`src/rtl/ar_window_filter.sv`:
```
// ar_window_filter: multi-window AR address filter feeding a 2-entry registered skid FIFO, with miss drop counting
module ar_window_filter #(
  parameter int DATA_W = 77,
  parameter int ADDR_LSB = 33,
  parameter int ADDR_W = 36,
  parameter int NUM_WIN = 2,
  parameter logic [NUM_WIN*ADDR_W-1:0] WIN_MASK = '0,
  parameter logic [NUM_WIN*ADDR_W-1:0] WIN_BANK = '0,
  parameter int MISS_MODE = 0
) (
  input  logic              ACLK,
  input  logic              ARESETn,
  input  logic [DATA_W-1:0] DATAi,
  input  logic              VALIDi,
  output logic              READYi,
  output logic [DATA_W-1:0] DATAo,
  output logic [NUM_WIN-1:0] WINo,
  output logic              VALIDo,
  input  logic              READYo,
  input  logic              MISS_CLR,
  output logic [15:0]       MISS_CNT,
  output logic              MISSo
);
  logic [ADDR_W-1:0] addr;
  logic [NUM_WIN-1:0] win;
  logic [DATA_W-1:0] skid_d;
  logic [NUM_WIN-1:0] skid_w;
  logic skid_v, hit, push, pop, drop, load_head;
  assign addr = DATAi[ADDR_LSB +: ADDR_W];
  // descending scan so the lowest matching window is the one left standing
  always_comb begin
    win = '0;
    for (int i = NUM_WIN - 1; i >= 0; i--)
      win = ((addr & WIN_MASK[i*ADDR_W +: ADDR_W]) == WIN_BANK[i*ADDR_W +: ADDR_W]) ? NUM_WIN'(1) << i : win;
  end
  assign hit = |win;
  assign READYi = ARESETn & ((MISS_MODE != 0) ? (~skid_v | ~hit) : (hit & ~skid_v));
  assign push = VALIDi & READYi & hit;
  assign pop = VALIDo & READYo;
  assign drop = VALIDi & READYi & ~hit & (MISS_MODE != 0);
  assign load_head = pop | ~VALIDo;
  always_ff @(posedge ACLK) begin
    if (!ARESETn) begin
      DATAo <= '0;
      WINo <= '0;
      VALIDo <= 1'b0;
      skid_d <= '0;
      skid_w <= '0;
      skid_v <= 1'b0;
      MISS_CNT <= '0;
      MISSo <= 1'b0;
    end else begin
      MISSo <= drop;
      MISS_CNT <= MISS_CLR ? '0 : MISS_CNT + 16'(drop & ~&MISS_CNT);
      if (load_head && skid_v) begin
        DATAo <= skid_d;
        WINo <= skid_w;
      end else if (load_head && push) begin
        DATAo <= DATAi;
        WINo <= win;
      end
      if (load_head) VALIDo <= skid_v | push;
      if (push && (skid_v || !load_head)) begin
        skid_d <= DATAi;
        skid_w <= win;
      end
      skid_v <= load_head ? (skid_v & push) : (skid_v | push);
    end
  end
endmodule

```
`config.mk`:
```
export PLATFORM = ihp-sg13g2
export DESIGN_NAME = ar_window_filter
export DESIGN_NICKNAME = d
export VERILOG_FILES = /design/src/rtl/ar_window_filter.sv
export SDC_FILE = /design/constraint.sdc
export NUM_CORES = 1
export LEC_CHECK = 0
export ABC_AREA = 0
export BUFFER_PORTS_ARGS = -buffer_cell sg13g2_buf_2
export CAP_MARGIN = 0
export CORE_UTILIZATION = 51
export CTS_CLUSTER_DIAMETER = 120
export DETAILED_ROUTE_END_ITERATION = 10
export GPL_TIMING_DRIVEN = 1
export PLACE_DENSITY = 0.75
export SLEW_MARGIN = 20
export SYNTH_ARGS = -nofsm -noshare
export SYNTH_HDL_FRONTEND = slang
export SYNTH_SLANG_ARGS = --single-unit
```
`constraint.sdc`:
```
create_clock -name ACLK -period 1.4 [get_ports ACLK]
set_input_delay 0.07 -clock ACLK [delete_from_list [all_inputs] [get_ports ACLK]]
set_output_delay 0.07 -clock ACLK [all_outputs]
set_load 0.005 [all_outputs]
```
==> results.yml <==
synthesis:
  synthesis.area_um2: 14400
  syn_inst: 814
  yosysSeqAreaShare_pct: 53.8
  ys_types: 20
  yosysWarningCount: 1
  synth_seq_cells: 158
  synth.avg_cell_area_um2: 17.7
detailed_routing:
  drc: 0
  dr_wl_metal4_um: 746
  ant_nets: 0
  drt-initial-drc-count: 344
  wl_metal3_mm: 13.3
  first_pass_iters: 5
  wl_metal2_mm: 16.6
  vias_per_cell: 5.30
  wl_per_cell_um: 23.5
  num_vias: 6907
  wl_mm: 30.7
layout:
  fillers: 1211
  synthToLayoutAreaGrowth_pct: 39.1
  n_antenna_cell: 0
  drive_gt1_share_pct: 18.2
  nets: 1384
floorplanning:
  initial_core_util_pct: 51.6
  dieHeight_um: 203
  num_rows: 44
  io_pins: 180
  core-area_um2: 27900
  taps: 0
  die-width_um: 203
  die-area_um2: 41200
clocking:
  clock_sinks: 158
  cts_tree: "done"
  root_buffer: "buf_8"
  htreeDepth: 5
  clkTransAtPathRegs_ns: 0.02
  clock_latency_ns: 0.37
  clockBufferDepth: 3
  post_cts.repair.setup_buffers: 0
  cts_buffers: 49
setup_path:
  worstSetupPathType: "flip-flop to output port"
  worstPathCellList: "buf_1 > buf_2 > buf_2 > nor2b_1 > buf_2"
  required_ns: 1.33
  endpoint_kind: "output port"
  worstPathBufferInverterCount: 4
  crit_path_max_incr_delay_ns: 0.20
  start_kind: "flip-flop"
  crit_top_cell: "buf_2"
  crit_family: "buffers and inverters"
  timing.rr.start: "skid_v$_SDFF_PN0_"
  cp_max_fo: 7
  slowest_stage: "dfrbpq_1"
  critPathArrivalTime_ns: 1.16
  startpoint: "skid_v$_SDFF_PN0_"
global_route:
  grt_pass1_wl_mm: 47.6
  grt_max_degree: 17
  grt_antenna_before_repair: 0
  grt_overflow: 0
  grt_pass1_vias: 7342
  track_usage_pct: 9.86
outcome:
  violations: "fanout limit"
  status: "finished, violations left"
timing:
  maxSlewHeadroom_pct: 90.8
  tightest_slew_ns: 0.231
  drv_fanout: 1
  finalCriticalPeriod_ns: 1.23
  holdWs_ns: 0.0408
  setup-tns-final_ns: 0
  skew_ns: 0.00568
  drv_slew: 0
  setup_violations: 0
  hold_viol: 0
  fin_crit_sh_pct: 88.1
  fmax_ghz: 0.811
  grt_setup_unrepaired: "no"
run:
  max-cap-violations: 0
power:
  power_leakage_uw: 0.651
  p_per_area_nw_per_um2: 618
  ir_drop_uv: 9340
placed_design:
  io_buffer_count: 160
  globalplace.congestion: 0.532
  dp_hpwl_mm: 22.4
min_path:
  hp-start: "ARESETn"
  min_path_type: "primary input to flip-flop"
-- cell families (layout without fill, tap and decap cells) --
logic type / Yosys count / after routing / share of synthesized area, %
flip-flops: 158 / 158 / 53.8
other: 2 / 176 / 0.101
multiplexers: 77 / 77 / 9.71
AND/OR/NAND/NOR: 318 / 318 / 20.1
buffers and inverters: 101 / 415 / 6.31
AO/OA/AOI/OAI: 158 / 158 / 9.96
-- sequential cells by signal, indices dropped and copies added (netlist names) --
name    flops
DATAo      77
WINo        1
skid_v      1
skid_d     77
VALIDo      1
skid_w      1
-- synth_stat cells --
cell / count / area share, %
nor2b_1: 2 / 0.13
tiehi: 1 / 0.050
o21ai_1: 80 / 5.0
buf_8: 6 / 0.98
and2_1: 78 / 4.9
buf_1: 67 / 3.4
nor2_2: 1 / 0.076
and3_1: 1 / 0.088
nor2_1: 1 / 0.050
a21oi_1: 78 / 4.9
nand3b_1: 1 / 0.088
buf_4: 6 / 0.61
nor3_1: 154 / 9.7
nand2b_1: 79 / 5.0
dfrbpq_1: 158 / 54
mux2_1: 77 / 9.7
or2_1: 1 / 0.063
inv_1: 2 / 0.076
tielo: 1 / 0.050
buf_2: 20 / 1.3
-- layout make-up --
cell class | instances | area (um^2) | area share, %
sequential | 158 | 7740 | 38.7
timing repair buffer | 362 | 3740 | 18.7
multi-input combinational | 553 | 5720 | 28.6
clock buffer | 49 | 1500 | 7.52
clock inverter | 2 | 10.9 | 0.0544
tie | 176 | 1280 | 6.38
inverter | 2 | 10.9 | 0.0544
-- worst reg2reg max path, stage delays in order (launching register included) --
cell	delay (ns)
dfrbpq_1	0.19
nand3b_1	0.22
nor2_2	0.14
buf_8	0.12
buf_1	0.22
mux2_1	0.21
-- through the flow --
| stage | total power, uW | cell area (um^2) | utilization, % | instances | worst slack, ns |
|---|---|---|---|---|---|
| after global placement | 7360 | 17200 | 61.8 | 1174 | 0.165 |
| after detailed placement | 7370 | 17200 | 61.8 | 1174 | 0.156 |
| after floorplan | 6980 | 15600 | - | 988 | 0.386 |
| after global routing | 12800 | 20000 | 71.8 | 1302 | 0.0445 |
| final | 12400 | 20000 | 71.8 | 1302 | 0.167 |
| after CTS | 12400 | 20000 | 71.8 | 1302 | 0.0395 |
-- power breakdown --
group	total, uW	internal (uW)	switching (uW)
sequential	6490	6410	81.0
combinational	984	498	485
clock	4880	3390	1490
-- timing repair --
action,in CTS,in global routing
hold buffers,77,0
endpoints found under the setup margin,0,2
gates resized for setup,0,3
hold endpoints to repair,154,0
-- worst paths after layout --
| kind | endpoint | slack (ns) | cells past startpoint |
|---|---|---|---|
| min reg2reg | DATAo[14]$_SDFFE_PN0P_ | 0.29 | 2 |
| max | READYi | 0.17 | 5 |
| min | DATAo[61]$_SDFFE_PN0P_ | 0.04 | 4 |
| max reg2reg | skid_d[56]$_SDFFE_PN0P_ | 0.18 | 5 |
-- layout by cell type (no fill, tap or decap), types with 2 or more instances in the layout --
cell / Yosys / routed
nor2b_1: 2 / 2
tiehi: 1 / 158
buf_1: 67 / 98
o21ai_1: 80 / 80
a21oi_1: 78 / 78
tielo: 1 / 18
and2_1: 78 / 78
mux2_1: 77 / 77
buf_2: 20 / 181
inv_1: 2 / 4
dlygate4sd3_1: 0 / 77
buf_16: 0 / 16
nor3_1: 154 / 154
buf_8: 6 / 38
nand2b_1: 79 / 79
dfrbpq_1: 158 / 158
-- metal layers --
layer	part of all wire [%]	GRT usage [%]	vias to the layer above
Metal5	0.11	0	-
Metal4	2.4	0.130	2
Metal2	54	25.2	3064
Metal1	-	-	3723
Metal3	43	15.2	118
(Power assumes the default switching activity.)
